--- src/rtl/pipe_stall_ctrl_pkg.sv ---
// Shared types and defaults for the pipeline stall/flush sequencer.
package pipe_ctrl_pkg;

  typedef enum logic {
    RUN     = 1'b0,
    MC_WAIT = 1'b1
  } pipe_state_e;

  localparam int unsigned DEF_MC_LAT = 4;
  localparam int unsigned DEF_CNT_W  = 32;

  // Width of the multi-cycle latency down-counter for a given latency.
  function automatic int unsigned mc_cnt_w(input int unsigned lat);
    return $clog2(lat) + 1;
  endfunction

endpackage

--- src/rtl/pipe_stall_ctrl_if.sv ---
// Hazard/branch/memory inputs and register-bank controls of the stall sequencer.
interface pipe_stall_ctrl_if import pipe_ctrl_pkg::*; #(
  parameter int unsigned CNT_W = DEF_CNT_W
);
  logic             load_use;
  logic             br_taken;
  logic             mc_start;
  logic             mem_wait;
  logic             pc_en;
  logic             ifid_en;
  logic             idex_en;
  logic             exmem_en;
  logic             ifid_flush;
  logic             idex_bubble;
  logic             busy;
  logic             mc_done;
  logic [CNT_W-1:0] stall_cnt;

  modport master (
    output load_use, br_taken, mc_start, mem_wait,
    input  pc_en, ifid_en, idex_en, exmem_en, ifid_flush, idex_bubble,
    input  busy, mc_done, stall_cnt
  );

  modport slave (
    input  load_use, br_taken, mc_start, mem_wait,
    output pc_en, ifid_en, idex_en, exmem_en, ifid_flush, idex_bubble,
    output busy, mc_done, stall_cnt
  );
endinterface

--- src/rtl/pipe_stall_ctrl_perf_cnt.sv ---
// Saturating event counter with synchronous active-low clear.
module stall_perf_cnt #(
  parameter int unsigned W = 32
) (
  input  logic         clk,
  input  logic         clr_b_i,
  input  logic         inc_i,
  output logic [W-1:0] cnt_o
);
  logic [W-1:0] cnt_q;
  logic [W-1:0] cnt_d;

  always_comb begin
    cnt_d = cnt_q;
    if (inc_i && (cnt_q != '1)) cnt_d = cnt_q + W'(1);
  end

  always_ff @(posedge clk) begin
    if (!clr_b_i) cnt_q <= '0;
    else          cnt_q <= cnt_d;
  end

  assign cnt_o = cnt_q;
endmodule

--- src/rtl/pipe_stall_ctrl.sv ---
// Stall/flush sequencer for the 5-stage pipeline with multi-cycle EX sequencing.
module pipe_stall_ctrl import pipe_ctrl_pkg::*; #(
  parameter int unsigned MC_LAT = DEF_MC_LAT,
  parameter int unsigned CNT_W  = DEF_CNT_W
) (
  input  logic              clk,
  input  logic              reset,
  pipe_stall_ctrl_if.slave  bus
);
  localparam int unsigned MC_W = mc_cnt_w(MC_LAT);

  pipe_state_e     state_q, state_d;
  logic [MC_W-1:0] mc_cnt_q, mc_cnt_d;
  logic            pc_en, ifid_en, idex_en, exmem_en;
  logic            ifid_flush, idex_bubble, busy, mc_done;

  always_comb begin
    state_d     = state_q;
    mc_cnt_d    = mc_cnt_q;
    pc_en       = 1'b0;
    ifid_en     = 1'b0;
    idex_en     = 1'b0;
    exmem_en    = 1'b0;
    ifid_flush  = 1'b0;
    idex_bubble = 1'b0;
    busy        = 1'b0;
    mc_done     = 1'b0;
    unique case (state_q)
      RUN: begin
        if (bus.mem_wait) begin
          state_d = RUN;
        end else if (bus.br_taken) begin
          {pc_en, ifid_en, idex_en, exmem_en} = 4'hF;
          ifid_flush  = 1'b1;
          idex_bubble = 1'b1;
        end else if (bus.mc_start) begin
          // A single-cycle "multi-cycle" op completes in its start cycle.
          if (MC_LAT == 1) begin
            mc_done = 1'b1;
            {pc_en, ifid_en, idex_en, exmem_en} = 4'hF;
          end else begin
            mc_cnt_d = MC_W'(MC_LAT - 1);
            state_d  = MC_WAIT;
          end
        end else if (bus.load_use) begin
          idex_bubble = 1'b1;
          idex_en     = 1'b1;
          exmem_en    = 1'b1;
        end else begin
          {pc_en, ifid_en, idex_en, exmem_en} = 4'hF;
        end
      end
      MC_WAIT: begin
        busy = 1'b1;
        if (mc_cnt_q != '0) begin
          mc_cnt_d = mc_cnt_q - MC_W'(1);
        end else if (!bus.mem_wait) begin
          mc_done = 1'b1;
          {pc_en, ifid_en, idex_en, exmem_en} = 4'hF;
          state_d = RUN;
        end
      end
      default: state_d = RUN;
    endcase
    if (!reset) begin
      {pc_en, ifid_en, idex_en, exmem_en} = 4'h0;
      ifid_flush  = 1'b0;
      idex_bubble = 1'b0;
      busy        = 1'b0;
      mc_done     = 1'b0;
    end
  end

  always_ff @(posedge clk) begin
    if (!reset) begin
      state_q  <= RUN;
      mc_cnt_q <= '0;
    end else begin
      state_q  <= state_d;
      mc_cnt_q <= mc_cnt_d;
    end
  end

  stall_perf_cnt #(.W(CNT_W)) u_perf (
    .clk     (clk),
    .clr_b_i (reset),
    .inc_i   (~pc_en),
    .cnt_o   (bus.stall_cnt)
  );

  assign bus.pc_en       = pc_en;
  assign bus.ifid_en     = ifid_en;
  assign bus.idex_en     = idex_en;
  assign bus.exmem_en    = exmem_en;
  assign bus.ifid_flush  = ifid_flush;
  assign bus.idex_bubble = idex_bubble;
  assign bus.busy        = busy;
  assign bus.mc_done     = mc_done;
endmodule

--- src/flat_wrapper.sv ---
// flat-port wrapper written by rule: the top's interface ports become plain ports
module pipe_stall_ctrl_flat import pipe_ctrl_pkg::*;
#(
  parameter int unsigned MC_LAT = DEF_MC_LAT,
  parameter int unsigned CNT_W  = DEF_CNT_W
)
  (clk, reset, bus_load_use, bus_br_taken, bus_mc_start, bus_mem_wait, bus_pc_en, bus_ifid_en, bus_idex_en, bus_exmem_en, bus_ifid_flush, bus_idex_bubble, bus_busy, bus_mc_done, bus_stall_cnt);
  pipe_stall_ctrl_if #(.CNT_W(CNT_W)) bus_i ();
  input  logic clk;
  input  logic reset;
  input wire logic [$bits(bus_i.load_use)-1:0] bus_load_use;
  input wire logic [$bits(bus_i.br_taken)-1:0] bus_br_taken;
  input wire logic [$bits(bus_i.mc_start)-1:0] bus_mc_start;
  input wire logic [$bits(bus_i.mem_wait)-1:0] bus_mem_wait;
  output wire logic [$bits(bus_i.pc_en)-1:0] bus_pc_en;
  output wire logic [$bits(bus_i.ifid_en)-1:0] bus_ifid_en;
  output wire logic [$bits(bus_i.idex_en)-1:0] bus_idex_en;
  output wire logic [$bits(bus_i.exmem_en)-1:0] bus_exmem_en;
  output wire logic [$bits(bus_i.ifid_flush)-1:0] bus_ifid_flush;
  output wire logic [$bits(bus_i.idex_bubble)-1:0] bus_idex_bubble;
  output wire logic [$bits(bus_i.busy)-1:0] bus_busy;
  output wire logic [$bits(bus_i.mc_done)-1:0] bus_mc_done;
  output wire logic [$bits(bus_i.stall_cnt)-1:0] bus_stall_cnt;
  assign bus_i.load_use = bus_load_use;
  assign bus_i.br_taken = bus_br_taken;
  assign bus_i.mc_start = bus_mc_start;
  assign bus_i.mem_wait = bus_mem_wait;
  assign bus_pc_en = bus_i.pc_en;
  assign bus_ifid_en = bus_i.ifid_en;
  assign bus_idex_en = bus_i.idex_en;
  assign bus_exmem_en = bus_i.exmem_en;
  assign bus_ifid_flush = bus_i.ifid_flush;
  assign bus_idex_bubble = bus_i.idex_bubble;
  assign bus_busy = bus_i.busy;
  assign bus_mc_done = bus_i.mc_done;
  assign bus_stall_cnt = bus_i.stall_cnt;
  pipe_stall_ctrl #(.MC_LAT(MC_LAT), .CNT_W(CNT_W)) u_core (.clk(clk), .reset(reset), .bus(bus_i));
endmodule
--- config.mk ---
export PLATFORM = ihp-sg13g2
export DESIGN_NAME = pipe_stall_ctrl_flat
export DESIGN_NICKNAME = d
export VERILOG_FILES = /design/src/rtl/pipe_stall_ctrl_pkg.sv /design/src/rtl/pipe_stall_ctrl_if.sv /design/src/rtl/pipe_stall_ctrl_perf_cnt.sv /design/src/rtl/pipe_stall_ctrl.sv /design/src/flat_wrapper.sv
export SDC_FILE = /design/constraint.sdc
export NUM_CORES = 1
export LEC_CHECK = 0
export BUFFER_PORTS_ARGS = -buffer_cell sg13g2_buf_2
export CAP_MARGIN = 40
export CORE_ASPECT_RATIO = 1.25
export CORE_UTILIZATION = 25
export DETAILED_ROUTE_END_ITERATION = 6
export PLACE_DENSITY_LB_ADDON = 0.3
export SETUP_SLACK_MARGIN = 0.1
export SLEW_MARGIN = 25
export SYNTH_ARGS = -nofsm -noshare
export SYNTH_HDL_FRONTEND = slang
export SYNTH_SLANG_ARGS = --single-unit
export TNS_END_PERCENT = 20
--- constraint.sdc ---
create_clock -name clk -period 3 [get_ports clk]
set_clock_uncertainty 0.1 [all_clocks]
set_input_delay 0.3 -clock clk [delete_from_list [all_inputs] [get_ports clk]]
set_output_delay 0.3 -clock clk [all_outputs]
set_load 0.01 [all_outputs]
# == Word level (Yosys, flattened, before mapping) ==
# Index checks and enable logic that the tools add are counted.
# op_classes
addsub,2
bitwise,2
n_eq_ne,5
reduce_logical,3
muxes,38
# ops
cell,n
"32-bit by 1-bit adder with 32-bit output, second input constant",1
"32-bit inequality test, second input constant",1
1-bit 2-to-1 mux,30
3-bit 2-to-1 mux,4
"2-bit inequality test, second input constant",4
1-bit case mux with 2 select lines,3
3-bit case mux with 2 select lines,1
4-bit AND reduction,1
3-bit nonzero test,1
"3-bit by 1-bit subtractor with 3-bit output, second input constant",1
1-bit inverter,2
1-bit logical AND,1
# word_totals
inputBits,6
output_inout_bits,40
elab_cells,53
regBits,36

# == Depth between registers and ports, before layout ==
# Gate-level depths: netlist of the first run.
# depth
ltp_word,8
ltp_mapped,9
depth_no_buf,6

# == By module ==
# From an unflattened synthesis of the first run, not the netlist that was laid out.
# unflattened
hier_cells,225
hier_area_um2,3610.7
# by_module_without_submodules
mod,cells_each,area_each_um2,seq_area_each_um2,n_inst
stall_perf_cnt,187,3104.4,1567.6,1
pipe_stall_ctrl,38,506.2,196.0,1

# == Worst setup path after synthesis of the first run ==
# OpenSTA, ideal clock, no wires.
# synth_timing
path_kind,input -> output
from,input reset
to,output bus_pc_en
path_buffers,4
setup_slack_ns,1.425
arrival_ns,1.175
required_ns,2.600
path_stages,8
path_cell_list,buf_2 -> nand2b_1 -> nor2_1 -> a22oi_1 -> buf_1 -> inv_1 -> buf_2 -> buf_1
# synth_via
elab_chain_len,1
# synth_lines
item,line,rtl
start: declaration,flat_wrapper.sv:10,input logic reset;
1-bit 2-to-1 mux,--,
end: declaration,flat_wrapper.sv:15,output wire logic [$bits(bus_i.pc_en)-1:0] bus_pc_en;
# No other way between the ends.

# == Worst setup path in the final report of the first run ==
# layout_timing
from,"register u_core.u_perf.cnt_q[0], in the netlist u_core.u_perf.cnt_o[0]"
to,"register u_core.u_perf.cnt_q[22], in the netlist u_core.u_perf.cnt_o[22]"
# layout_via
elab_chain_len,2
word_cells_on_any_way,3
cone_classes,1 x add/sub; 1 x eq/ne; 1 x reduce/logical
# layout_lines
item,line,rtl
start: declaration,pipe_stall_ctrl_perf_cnt.sv:10,logic [W-1:0] cnt_q;
start signal: assignment,pipe_stall_ctrl_perf_cnt.sv:20,else cnt_q <= cnt_d;
"parallel branches: the longest is 2 deep, another holds 32-bit by 1-bit adder with 32-bit output",--,
# Several ways; the timed one is not identified.
# A chain may end at the register's enable or synchronous reset.

==> results of run 1 <==
report_power, final:
| group | internal [uW] | total, uW | switching [uW] |
|---|---|---|---|
| combinational | 16.0 | 50.6 | 34.6 |
| sequential | 659 | 664 | 5.36 |
| clock | 224 | 363 | 138 |
| total | 899 | 1080 | 178 |
per-stage QoR:
stage / instances / hold WS [ns] / setup WS [ns]
detailed placement: 332 / 0.1898 / 1.043
finish: 345 / 0.1949 / 1.062
global placement: 332 / 0.1854 / 1.049
floorplan: 291 / 0.1659 / 1.425
CTS: 345 / 0.1974 / 1.030
global route: 345 / 0.2221 / 0.8575
how the worst max path moves through the flow:
stage	from	to	slack (ns)	cells after the start
finish	u_core.u_perf.cnt_o[0]$_SDFFE_PN0P_	u_core.u_perf.cnt_o[22]$_SDFFE_PN0P_	1.06	6
global route	u_core.u_perf.cnt_o[2]$_SDFFE_PN0P_	u_core.u_perf.cnt_o[18]$_SDFFE_PN0P_	0.86	6
CTS	u_core.u_perf.cnt_o[0]$_SDFFE_PN0P_	u_core.u_perf.cnt_o[22]$_SDFFE_PN0P_	1.03	6
detailed placement	u_core.u_perf.cnt_o[0]$_SDFFE_PN0P_	u_core.u_perf.cnt_o[22]$_SDFFE_PN0P_	1.04	6
global placement	u_core.u_perf.cnt_o[0]$_SDFFE_PN0P_	u_core.u_perf.cnt_o[21]$_SDFFE_PN0P_	1.05	6
floorplan	reset	bus_pc_en	1.42	8
layer usage:
| layer | GRT usage | part of all wire | routed length (um) |
|---|---|---|---|
| Metal2 | 0.1057 | 0.54 | 4233 |
| Metal3 | 0.06894 | 0.45 | 3560 |
| Metal4 | 0 | 0.0070 | 55 |
| Metal5 | 0 | 0 | 0 |
flip-flops by register name, summed over array words and instances, names as in the netlist:
name and count:
u_core.u_perf.cnt_o 32, u_core.mc_cnt_q 3, u_core.state_q 1
synth_stat cells:
master    count  area, um^2
dfrbpq_1     36        1764
and2_1       32       290.3
nor2_1       29       210.5
mux2_1       22       399.2
nand3_1      19       172.4
nand4_1      15       163.3
nand2_1      12       87.09
inv_1        11       59.88
o21ai_1      10       90.72
a21oi_1       9       81.65
buf_1         8       58.06
nor3_1        8       72.58
a21o_1        5       63.50
and3_1        5       63.50
buf_8         5       117.9
and4_1        4       58.06
or4_1         4       58.06
and4_2        3       48.99
buf_2         3       27.22
a221oi_1      2       29.03
inv_2         2       14.52
nand2b_1      2       18.14
nand3b_1      2       25.40
or4_2         2       32.66
a22oi_1       1       10.85
buf_4         1       14.52
nor2b_1       1       9.072
nor4_1        1       10.89
or3_2         1       14.52
tiehi         1       7.258
worst register-to-register path, delay by kind of cell (launching register included):
| family | cells | stage delay [ns] |
|---|---|---|
| muxes | 1 | 0.16 |
| and+or+nand+nor | 3 | 0.72 |
| DFF | 1 | 0.21 |
| buffers and inverters | 1 | 0.26 |
| AOI/OAI and AO/OA | 1 | 0.38 |
area by class of cell:
cell class                      instances  area [um^2]
Clock buffer                            9        212.3
Timing Repair Buffer                   58        502.6
Multi-Input combinational cell        189         2010
Clock inverter                          4        21.77
Sequential cell                        36         1764
Inverter                               13        74.39
Tie cell                               36        261.3
Fill cell                            1107        11060
cell families (layout without fill, tap and decap cells):
group,after synthesis,after routing
buffers and inverters,30,84
other,1,36
and+or+nand+nor,140,140
AOI/OAI and AO/OA,27,27
muxes,22,22
DFF,36,36
==> results.md, run 1 <==
- Pins over their slew limit: 0
- Max Clk Rate: 0.5160 GHz
- Simple-gate area share of the yosys netlist: 0.3278
- Total Power: 1077 uW
- Hold_buf cts: 0
- Post-CTS Resized: 0
- Worst hold path type: flip-flop to flip-flop
- Initial drt markers: 114
- Sink Count: 36
- Clock Tree Root: buf_8
- Synth warn: 1
- Leakage: 0.7029 uW
- Start point of the worst hold path: u_core.mc_cnt_q[2]$_SDFFE_PN0P_
- WHS Endpoint: u_core.mc_cnt_q[2]$_SDFFE_PN0P_
- Overflow after GRT: 0
- Worst Reg-to-Reg Cells: 6
- CP top delay family: simple AND/OR/NAND/NOR gates
- Final instance area: 4846 um^2
- Post-DP HPWL: 6139 um
- Max-capacitance violation count: 0
- Power Dens Cells: 222.3 nW/um^2
- Worst slew margin relative to its limit: 0.8222
- H-tree Lvls: 3
- TNS Setup: 0 ns
- Core ar.: 15910 um^2
- FF-to-FF setup slack: 1.06 ns
- Post-synthesis instance area: 4073 um^2
- Height of the die: 177.7 um
- CP Data Required Time: 2.96 ns
- CTS clk-pin slew, worst paths: 0.03 ns
- Largest family of logic cells by synthesized area: simple AND/OR/NAND/NOR gates
- Compound-gate portion of the synthesized area: 0.06770
- Most common cell after layout, fill and taps aside: buf_2
- Commonest non-fill, non-tap cells in the layout: 45 x buf_2, 36 x dfrbpq_1, 36 x tiehi, 32 x and2_1, 29 x nor2_1
- Status: complete, no violations
- Nets@finish: 349
- Peak VDD IR: 2697 uV
- Residual DRC: 0
- Full die area: 26510 um^2
- Antenna cells: 0
- Buf/Inv on CP: 1
- Seq cells post-synth: 36
- Pins over their fanout limit: 0
- Synthesized area per cell: 15.91 um^2
- FF-to-FF End: u_core.u_perf.cnt_o[22]$_SDFFE_PN0P_
- Via density: 5.693
- Sequential area share after synthesis: 0.4330
- DR WL/cell: 22.75 um
- Tap cells: 0
- Share of layout cells above drive strength 1: 0.1797
- First-pass GRT wire length: 12610 um
- Xor/xnor share of the synthesized area: 0
- Initial Util: 0.2560
- Worst-Skew Late Latency: 0.17 ns
- Cell variety after synth: 30
- Crit Path Category: flip-flop to flip-flop
- Layout area overhead: 18.98%
- Final Cycle Share: 0.6459
- Fin. Hold Viols: 0
- Worst slew pin tran: 0.4459 ns
- Final core occ: 0.3046
- Cell row count: 37
- Total track usage: 0.04272
- I/O pin count: 46
- RSZ-0062 raised after global routing: false
- I/O Buffers: 45
- Largest net degree at the start of global routing: 9
- CTS tree: built
- Post-route ant nets: 0
- Delay of the slowest cell on the worst path: 0.38 ns
- GPL Wtd Cong: 0.5323
- Syn Inst Count: 256
- Setup violations, final: 0
- Min cycle time layout: 1.938 ns
- Critical R2R Launch: u_core.u_perf.cnt_o[0]$_SDFFE_PN0P_
- Placement Cell Area: 4612 um^2
- CP cell instances: and4_1, nand4_1, a221oi_1, buf_1, nand4_1, mux2_1
- CP Max Fanout: 8
- Final wirelength: 7849 um
- Crit path DAT: 1.89 ns
- Cts bufs inserted: 9
- Die width: 149.2 um
- Initial antenna violation count: 0
- CTS Buffer Depth: 2
- Vias in the first global route: 2049
- Hold path depth: 2
- Crit-path most repeated cell: nand4_1
- Mux share of post-synthesis cell area: 0.09800
- Via Count: 1964
- Max stage delay cell, worst path: a221oi_1
- Critical path launch point type: flip-flop
- Critical Path Sink Type: flip-flop
- Post-CTS Setup Repair Bufs: 0
- Drt first pass iters: 4
Note: power is estimated with default switching activity, not from simulation.
==> run 2, diff against run 1 <==
--- a/config.mk
+++ b/config.mk
@@ -5,6 +5,7 @@
 export SDC_FILE = /design/constraint.sdc
 export NUM_CORES = 1
 export LEC_CHECK = 0
+export ABC_AREA = 1
 export BUFFER_PORTS_ARGS = -buffer_cell sg13g2_buf_2
 export CAP_MARGIN = 40
 export CORE_ASPECT_RATIO = 1.25
==> constraint.sdc (replaced) <==
create_clock -name clk -period 1.8 [get_ports clk]
set_clock_uncertainty 0.1 [all_clocks]
set_input_delay 0.18 -clock clk [delete_from_list [all_inputs] [get_ports clk]]
set_output_delay 0.18 -clock clk [all_outputs]
set_load 0.01 [all_outputs]
==> run 2 against run 1 <==
  * Global-route usage decreased by 0.21 points
  * Worst setup slack got worse by 0.84 ns
  * Utilization increased by 2.5 points
  * Sequential share of layout area increased by 3.8 points
  * Synthesized cell count decreased by 7.8%
  * Wire length decreased by 18%
  * Sequential power increased by 66%
  * Largest cell class is now flip-flops and latches
  * Largest power group unchanged
==> results.md, run 2 <==
- Synth warn: 1 (unchanged)
- CTS Buffer Depth: 2 (unchanged)
- Most common cell after layout, fill and taps aside: buf_2 (unchanged)
- Height of the die: 166.0 um (was 177.7 um)
- Xor/xnor share of the synthesized area: 0.004231 (was 0)
- I/O pin count: 46 (unchanged)
- Initial antenna violation count: 0 (unchanged)
- Critical R2R Launch: u_core.u_perf.cnt_o[0]$_SDFFE_PN0P_ (unchanged)
- Compound-gate portion of the synthesized area: 0.07827 (was 0.06770)
- Largest net degree at the start of global routing: 9 (unchanged)
- Setup crit start: u_core.u_perf.cnt_o[0]$_SDFFE_PN0P_ (unchanged)
- Clock Tree Root: buf_4 (was buf_8)
- Peak VDD IR: 5040 uV (was 2697 uV)
- Hold_buf cts: 0 (unchanged)
- Drt first pass iters: 4 (unchanged)
- CP cell instances: nand2_2, nor2b_2, nand2_2, nor2_2, nand3_1, nor3_2, nand3_1, nand2_2, inv_4, buf_1, nand2b_1, xnor2_1, nor2_1 (was and4_1, nand4_1, a221oi_1, buf_1, nand4_1, mux2_1)
- Top-area cell type share of the netlist area: 0.5140 (was 0.4330)
- Crit-path most repeated cell: nand2_2 (was nand4_1)
- Initial drt markers: 73 (was 114)
- CP Data Required Time: 1.81 ns (was 2.96 ns)
- DR WL/cell: 18.68 um (was 22.75 um)
- Synth area leaders: dfrbpq_1 51%, nand2_1 8.2%, nor2_1 6.3%, a21oi_1 5.6%, inv_1 5.1% (was dfrbpq_1 43%, mux2_1 9.8%, and2_1 7.1%, nor2_1 5.2%, nand3_1 4.2%)
- Pins over their fanout limit: 0 (unchanged)
- Final hold slack: 0.1305 ns (was 0.1949 ns)
- Final instance area: 4414 um^2 (was 4846 um^2)
- First-pass GRT wire length: 10320 um (was 12610 um)
- Critical path launch point type: flip-flop (unchanged)
- Worst hold path type: primary input to flip-flop (was flip-flop to flip-flop)
- Layout area overhead: 28.66% (was 18.98%)
- Full die area: 23200 um^2 (was 26510 um^2)
- Placement Cell Area: 4057 um^2 (was 4612 um^2)
- Critical Path Sink: u_core.u_perf.cnt_o[7]$_SDFFE_PN0P_ (was u_core.u_perf.cnt_o[22]$_SDFFE_PN0P_)
- Pins over their slew limit: 0 (unchanged)
- Fin. Hold Viols: 0 (unchanged)
- Share of layout cells above drive strength 1: 0.2399 (was 0.1797)
- TNS Setup: 0 ns (unchanged)
- Synthesized area per cell: 14.54 um^2 (was 15.91 um^2)
- Sequential area share after synthesis: 0.5140 (was 0.4330)
- Delay of the slowest cell on the worst path: 0.21 ns (was 0.38 ns)
- Cts bufs inserted: 9 (unchanged)
- Max stage delay cell, worst path: dfrbpq_2 (was a221oi_1)
- Crit Path Category: flip-flop to flip-flop (unchanged)
- Status: complete, no violations (unchanged)
- Critical Path Sink Type: flip-flop (unchanged)
- Mux share of post-synthesis cell area: 0 (was 0.09800)
- Commonest non-fill, non-tap cells in the layout: 45 x buf_2, 37 x nand2_1, 36 x tiehi, 35 x inv_1 (was 45 x buf_2, 36 x dfrbpq_1, 36 x tiehi, 32 x and2_1, 29 x nor2_1)
- Most common cell in the synthesized netlist: nand2_1 (was dfrbpq_1)
- Final wirelength: 6462 um (was 7849 um)
- Crit path DAT: 1.59 ns (was 1.89 ns)
- Tap cells: 0 (unchanged)
- H-tree Lvls: 3 (unchanged)
- Antenna cells: 0 (unchanged)
- Cell variety after synth: 26 (was 30)
- Core ar.: 13390 um^2 (was 15910 um^2)
- FF-to-FF setup slack: 0.22 ns (was 1.06 ns)
- Seq cells post-synth: 36 (unchanged)
- Initial Util: 0.2563 (was 0.2560)
- Worst slew margin relative to its limit: 0.9083 (was 0.8222)
- Via Count: 1716 (was 1964)
- CTS tree: built (unchanged)
- I/O Buffers: 45 (unchanged)
- CTS clk-pin slew, worst paths: 0.04 ns (was 0.03 ns)
- Die width: 139.8 um (was 149.2 um)
- Setup violations, final: 0 (unchanged)
- FF-to-FF End: u_core.u_perf.cnt_o[7]$_SDFFE_PN0P_ (was u_core.u_perf.cnt_o[22]$_SDFFE_PN0P_)
- Leakage: 0.5701 uW (was 0.7029 uW)
- Overflow after GRT: 0 (unchanged)
- Largest register FFs: 32 (unchanged)
- Syn Inst Count: 236 (was 256)
- Worst Reg-to-Reg Cells: 13 (was 6)
- CP Max Fanout: 5 (was 8)
- Post-DP HPWL: 5187 um (was 6139 um)
- Worst-Skew Late Latency: 0.22 ns (was 0.17 ns)
- Min cycle time layout: 1.583 ns (was 1.938 ns)
- Sink Count: 36 (unchanged)
- Synth top cells by count: 39 x nand2_1, 36 x dfrbpq_1, 32 x inv_1 (was 36 x dfrbpq_1, 32 x and2_1, 29 x nor2_1)
- Vias in the first global route: 1724 (was 2049)
- Post-synthesis instance area: 3431 um^2 (was 4073 um^2)
- Worst slew pin tran: 0.2298 ns (was 0.4459 ns)
- Final Cycle Share: 0.8792 (was 0.6459)
- Largest family of logic cells by synthesized area: simple AND/OR/NAND/NOR gates (unchanged)
- Non-Filler Instances: 346 (was 345)
- GPL Wtd Cong: 0.5174 (was 0.5323)
- Post-route ant nets: 0 (unchanged)
- Total Power: 1566 uW (was 1077 uW)
- Power Dens Cells: 354.8 nW/um^2 (was 222.3 nW/um^2)
- RSZ-0062 raised after global routing: true (was false)
- Nets@finish: 350 (was 349)
- Hold path depth: 3 (was 2)
- Cells after DPL: 316 (was 332)
- Max Clk Rate: 0.6319 GHz (was 0.5160 GHz)
- Simple-gate area share of the yosys netlist: 0.3189 (was 0.3278)
- Leading area contributor after synthesis: dfrbpq_1 (unchanged)
- Via density: 4.960 (was 5.693)
- Cell row count: 34 (was 37)
- Total track usage: 0.04058 (was 0.04272)
- Most used flip-flop cell after synthesis: dfrbpq_1 (unchanged)
- Residual DRC: 0 (unchanged)
- Max-capacitance violation count: 0 (unchanged)
-- run 2: cell families (layout without fill, tap and decap cells) --
kind of cell / count (synthesis) / in the layout
AND/OR/NAND/NOR: 128 / 128
buffers and inverters: 41 / 116
flip-flops: 36 / 36
AO/OA/AOI/OAI: 29 / 29
other: 1 / 36
XOR/XNOR: 1 / 1
-- run 2: what timing repair did --
item | CTS | global route
endpoints found under the setup margin | 4 | 29
gates resized for setup | 0 | 18
setup buffers | 2 | 15
pin swaps | 0 | 8
-- run 2: worst min-delay path by stage --
stage / startpoint / to / slack [ns]
after detailed placement: u_core.u_perf.cnt_o[27]$_SDFFE_PN0P_ / u_core.u_perf.cnt_o[27]$_SDFFE_PN0P_ / 0.20
after global routing: bus_mem_wait / u_core.state_q$_SDFF_PN0_ / 0.11
after floorplan: u_core.mc_cnt_q[2]$_SDFFE_PN0P_ / u_core.mc_cnt_q[2]$_SDFFE_PN0P_ / 0.17
final: bus_mem_wait / u_core.state_q$_SDFF_PN0_ / 0.13
after global placement: u_core.u_perf.cnt_o[1]$_SDFFE_PN0P_ / u_core.u_perf.cnt_o[1]$_SDFFE_PN0P_ / 0.20
after CTS: bus_mem_wait / u_core.state_q$_SDFF_PN0_ / 0.11
-- run 2: power breakdown --
group          internal [uW]  switching, uW
registers               1100           5.76
clock network            189            180
logic                   38.7           55.8
-- run 2: final cells by class --
cell class	count	area [um^2]
clock buffers	9	130.6
clock inverters	4	21.77
fillers	923	8972
inverters	33	186.9
multi-input cells	158	1399
flip-flops and latches	36	1776
tie cells	36	261.3
repair buffers	70	638.7
-- run 2: worst max-delay path, delay by kind of cell (launching register included) --
kind,cells,cell delay (ns)
xor+xnor,1,0.09
buf+inv,2,0.13
flops,1,0.21
simple gates,10,0.94
-- run 2: routing by layer --
| metal | GRT usage | up-vias | wire, um |
|---|---|---|---|
| Metal2 | 0.09349 | 727 | 3425 |
| Metal1 | - | 969 | - |
| Metal4 | 0 | 0 | 81 |
| Metal3 | 0.07091 | 20 | 2955 |
| Metal5 | 0 | - | 0 |
-- run 2: per-stage QoR --
step | setup slack (ns) | util
2_1_floorplan | 0.3875 | -
3_3_place_gp | 0.2111 | 0.3031
3_5_place_dp | 0.09058 | 0.3031
4_1_cts | 0.1482 | 0.3157
5_1_grt | 0.05035 | 0.3298
6_report | 0.2175 | 0.3298
==> run 3, diff against run 2 <==
--- a/config.mk
+++ b/config.mk
@@ -5,7 +5,6 @@
 export SDC_FILE = /design/constraint.sdc
 export NUM_CORES = 1
 export LEC_CHECK = 0
-export ABC_AREA = 1
 export BUFFER_PORTS_ARGS = -buffer_cell sg13g2_buf_2
 export CAP_MARGIN = 40
 export CORE_ASPECT_RATIO = 1.25
==> run 3 against run 2 <==
  * Non-clock buffer count is 7 lower
  * Sequential share of layout area down 4.3 points
  * Count of clock-buffer cells in the layout did not move
  * Fmax down 0.41%
  * Critical path type unchanged
  * Power rose by 15%
  * Final area grew 11%
  * First-iteration DRC count fell by 9.6%
  * Flip-flop and latch count unchanged
  * Cell count increased by 1.2%
  * Die area rose by 14%
  * Utilization decreased by 2.1 points
==> results.md, run 3 (synthesis gave the netlist of run 1 again) <==
- Start point of the worst hold path: bus_mem_wait (unchanged)
- Max-capacitance violation count: 0 (unchanged)
- Power Dens Cells: 366.9 nW/um^2 (was 354.8 nW/um^2)
- Largest register FFs: 32 (unchanged)
- Post-DP HPWL: 6335 um (was 5187 um)
- CTS Buffer Depth: 2 (unchanged)
- DR WL/cell: 23.13 um (was 18.68 um)
- Share of layout cells above drive strength 1: 0.1886 (was 0.2399)
- Worst hold path type: primary input to flip-flop (unchanged)
- FF-to-FF setup slack: 0.21 ns (was 0.22 ns)
- Worst slew margin relative to its limit: 0.8366 (was 0.9083)
- Post-route ant nets: 0 (unchanged)
- CTS clk-pin slew, worst paths: 0.03 ns (was 0.04 ns)
- Critical Path Sink Type: flip-flop (unchanged)
- Height of the die: 177.7 um (was 166.0 um)
- Crit Path Category: flip-flop to flip-flop (unchanged)
- Post-CTS Setup Repair Bufs: 0 (was 2)
- Layout area overhead: 20.62% (was 28.66%)
- CP Data Required Time: 1.75 ns (was 1.81 ns)
- I/O Buffers: 45 (unchanged)
- Residual DRC: 0 (unchanged)
- CTS tree: built (unchanged)
- I/O pin count: 46 (unchanged)
- Crit-path most repeated cell: nand4_1 (was nand2_2)
- Pins over their fanout limit: 0 (unchanged)
- Tap cells: 0 (unchanged)
- Critical path launch point type: flip-flop (unchanged)
- RSZ-0062 raised after global routing: true (unchanged)
- CP top delay family: simple AND/OR/NAND/NOR gates (unchanged)
- Critical R2R Launch: u_core.u_perf.cnt_o[0]$_SDFFE_PN0P_ (unchanged)
- Crit path DAT: 1.54 ns (was 1.59 ns)
- Final instance area: 4913 um^2 (was 4414 um^2)
- Most common cell after layout, fill and taps aside: buf_2 (unchanged)
- Worst Reg-to-Reg Cells: 7 (was 13)
- Max Clk Rate: 0.6293 GHz (was 0.6319 GHz)
- First-pass GRT wire length: 12780 um (was 10320 um)
- Hold path depth: 3 (unchanged)
- Total track usage: 0.04332 (was 0.04058)
- Initial antenna violation count: 0 (unchanged)
- Sink Count: 36 (unchanged)
- Final wirelength: 8095 um (was 6462 um)
- Placement Cell Area: 4667 um^2 (was 4057 um^2)
- Max stage delay cell, worst path: or4_2 (was dfrbpq_2)
- Via density: 5.629 (was 4.960)
- Setup slack after layout: 0.2110 ns (was 0.2175 ns)
- Initial drt markers: 66 (was 73)
- Fin. Hold Viols: 0 (unchanged)
- Dpl ws: 0.1422 ns (was 0.09058 ns)
- Min cycle time layout: 1.589 ns (was 1.583 ns)
- Largest net degree at the start of global routing: 9 (unchanged)
- WHS Endpoint: u_core.state_q$_SDFF_PN0_ (unchanged)
- GPL Wtd Cong: 0.5142 (was 0.5174)
- Overflow after GRT: 0 (unchanged)
- Leakage: 0.7033 uW (was 0.5701 uW)
- Hold_buf cts: 0 (unchanged)
- Clock Tree Root: buf_8 (was buf_4)
- Final Cycle Share: 0.8828 (was 0.8792)
- Buf/Inv on CP: 2 (unchanged)
- H-tree Lvls: 3 (unchanged)
- TNS Setup: 0 ns (unchanged)
- Worst-Skew Late Latency: 0.17 ns (was 0.22 ns)
- Setup violations, final: 0 (unchanged)
- Cts bufs inserted: 9 (unchanged)
- WL Metal2: 4293 um (was 3425 um)
- CP cell instances: and4_1, nand4_1, buf_1, or4_2, buf_2, nand4_1, mux2_1 (was nand2_2, nor2b_2, nand2_2, nor2_2, nand3_1, nor3_2, nand3_1, nand2_2, inv_4, buf_1, nand2b_1, xnor2_1, nor2_1)
- Metal4 wire length: 145 um (was 81 um)
- Worst slew pin tran: 0.4096 ns (was 0.2298 ns)
- Delay of the slowest cell on the worst path: 0.30 ns (was 0.21 ns)
- Status: complete, no violations (unchanged)
- Die width: 149.2 um (was 139.8 um)
- Via Count: 1970 (was 1716)
- Initial Util: 0.2560 (was 0.2563)
- Commonest non-fill, non-tap cells in the layout: 47 x buf_2, 36 x dfrbpq_1, 36 x tiehi, 32 x and2_1, 29 x nor2_1 (was 45 x buf_2, 37 x nand2_1, 36 x tiehi, 35 x inv_1)
- Vias in the first global route: 1981 (was 1724)
- Drt first pass iters: 4 (unchanged)
- Wire length on Metal3: 3645 um (was 2955 um)
- Cell row count: 37 (was 34)
- Nets@finish: 354 (was 350)
- Post-CTS Resized: 0 (unchanged)
- FF-to-FF End: u_core.u_perf.cnt_o[18]$_SDFFE_PN0P_ (was u_core.u_perf.cnt_o[7]$_SDFFE_PN0P_)
- Fillers: 1082 (was 923)
- Pins over their slew limit: 0 (unchanged)
- CP Max Fanout: 8 (was 5)
- Final hold slack: 0.1425 ns (was 0.1305 ns)
- Full die area: 26510 um^2 (was 23200 um^2)
- Antenna cells: 0 (unchanged)
- Core ar.: 15910 um^2 (was 13390 um^2)
- Peak VDD IR: 3446 uV (was 5040 uV)
[run 3: cell types whose count changed in the layout (fill, tap and decap cells not counted), moves of 9 or more]
cell,change
a21oi_1,-12
and2_1,+31
buf_4,-9
inv_1,-20
mux2_1,+22
nand2_1,-25
nand4_1,+11
[run 3: cell type report]
cell class / instances / area [um^2] / share of cell area
inverters: 13 / 74.39 / 0.01514
tie cells: 36 / 261.3 / 0.05318
clock inverters: 4 / 21.77 / 0.004431
multi-input cells: 189 / 2021 / 0.4114
flip-flops and latches: 36 / 1764 / 0.3589
repair buffers: 63 / 558.8 / 0.1137
clock buffers: 9 / 212.3 / 0.04321
[run 3: worst min-delay path, delay by kind of cell]
family / cells / cell delay (ns)
AND/OR/NAND/NOR: 1 / 0.03
buffers and inverters: 1 / 0.07
AO/OA/AOI/OAI: 1 / 0.09
[run 3: how the worst max path moves through the flow]
stage / from / end / slack (ns) / depth (start not counted)
global route: u_core.u_perf.cnt_o[0]$_SDFFE_PN0P_ / u_core.u_perf.cnt_o[21]$_SDFFE_PN0P_ / 0.04 / 6
CTS: u_core.u_perf.cnt_o[0]$_SDFFE_PN0P_ / u_core.u_perf.cnt_o[18]$_SDFFE_PN0P_ / 0.13 / 7
detailed placement: u_core.u_perf.cnt_o[0]$_SDFFE_PN0P_ / u_core.u_perf.cnt_o[20]$_SDFFE_PN0P_ / 0.14 / 7
finish: u_core.u_perf.cnt_o[0]$_SDFFE_PN0P_ / u_core.u_perf.cnt_o[18]$_SDFFE_PN0P_ / 0.21 / 7
floorplan: u_core.u_perf.cnt_o[25]$_SDFFE_PN0P_ / u_core.u_perf.cnt_o[23]$_SDFFE_PN0P_ / 0.29 / 7
global placement: u_core.u_perf.cnt_o[0]$_SDFFE_PN0P_ / u_core.u_perf.cnt_o[18]$_SDFFE_PN0P_ / 0.15 / 7
[run 3: stage by stage]
step	cells	power [uW]	utilization
2_1_floorplan	291	1175	-
3_3_place_gp	337	1202	0.2933
3_5_place_dp	337	1202	0.2933
4_1_cts	350	1818	0.3080
5_1_grt	350	1866	0.3088
6_report	350	1803	0.3088
[run 3: power breakdown]
part / internal, uW / switching, uW
Combinational: 27.2 / 58.5
Clock: 373 / 236
Sequential: 1100 / 9.32
[run 3: routing by layer]
| metal | up-vias | GRT usage | share of wire |
|---|---|---|---|
| Metal5 | - | 0 | 0.0012 |
| Metal4 | 2 | 0 | 0.018 |
| Metal3 | 35 | 0.07055 | 0.45 |
| Metal2 | 858 | 0.1064 | 0.53 |
| Metal1 | 1075 | - | - |
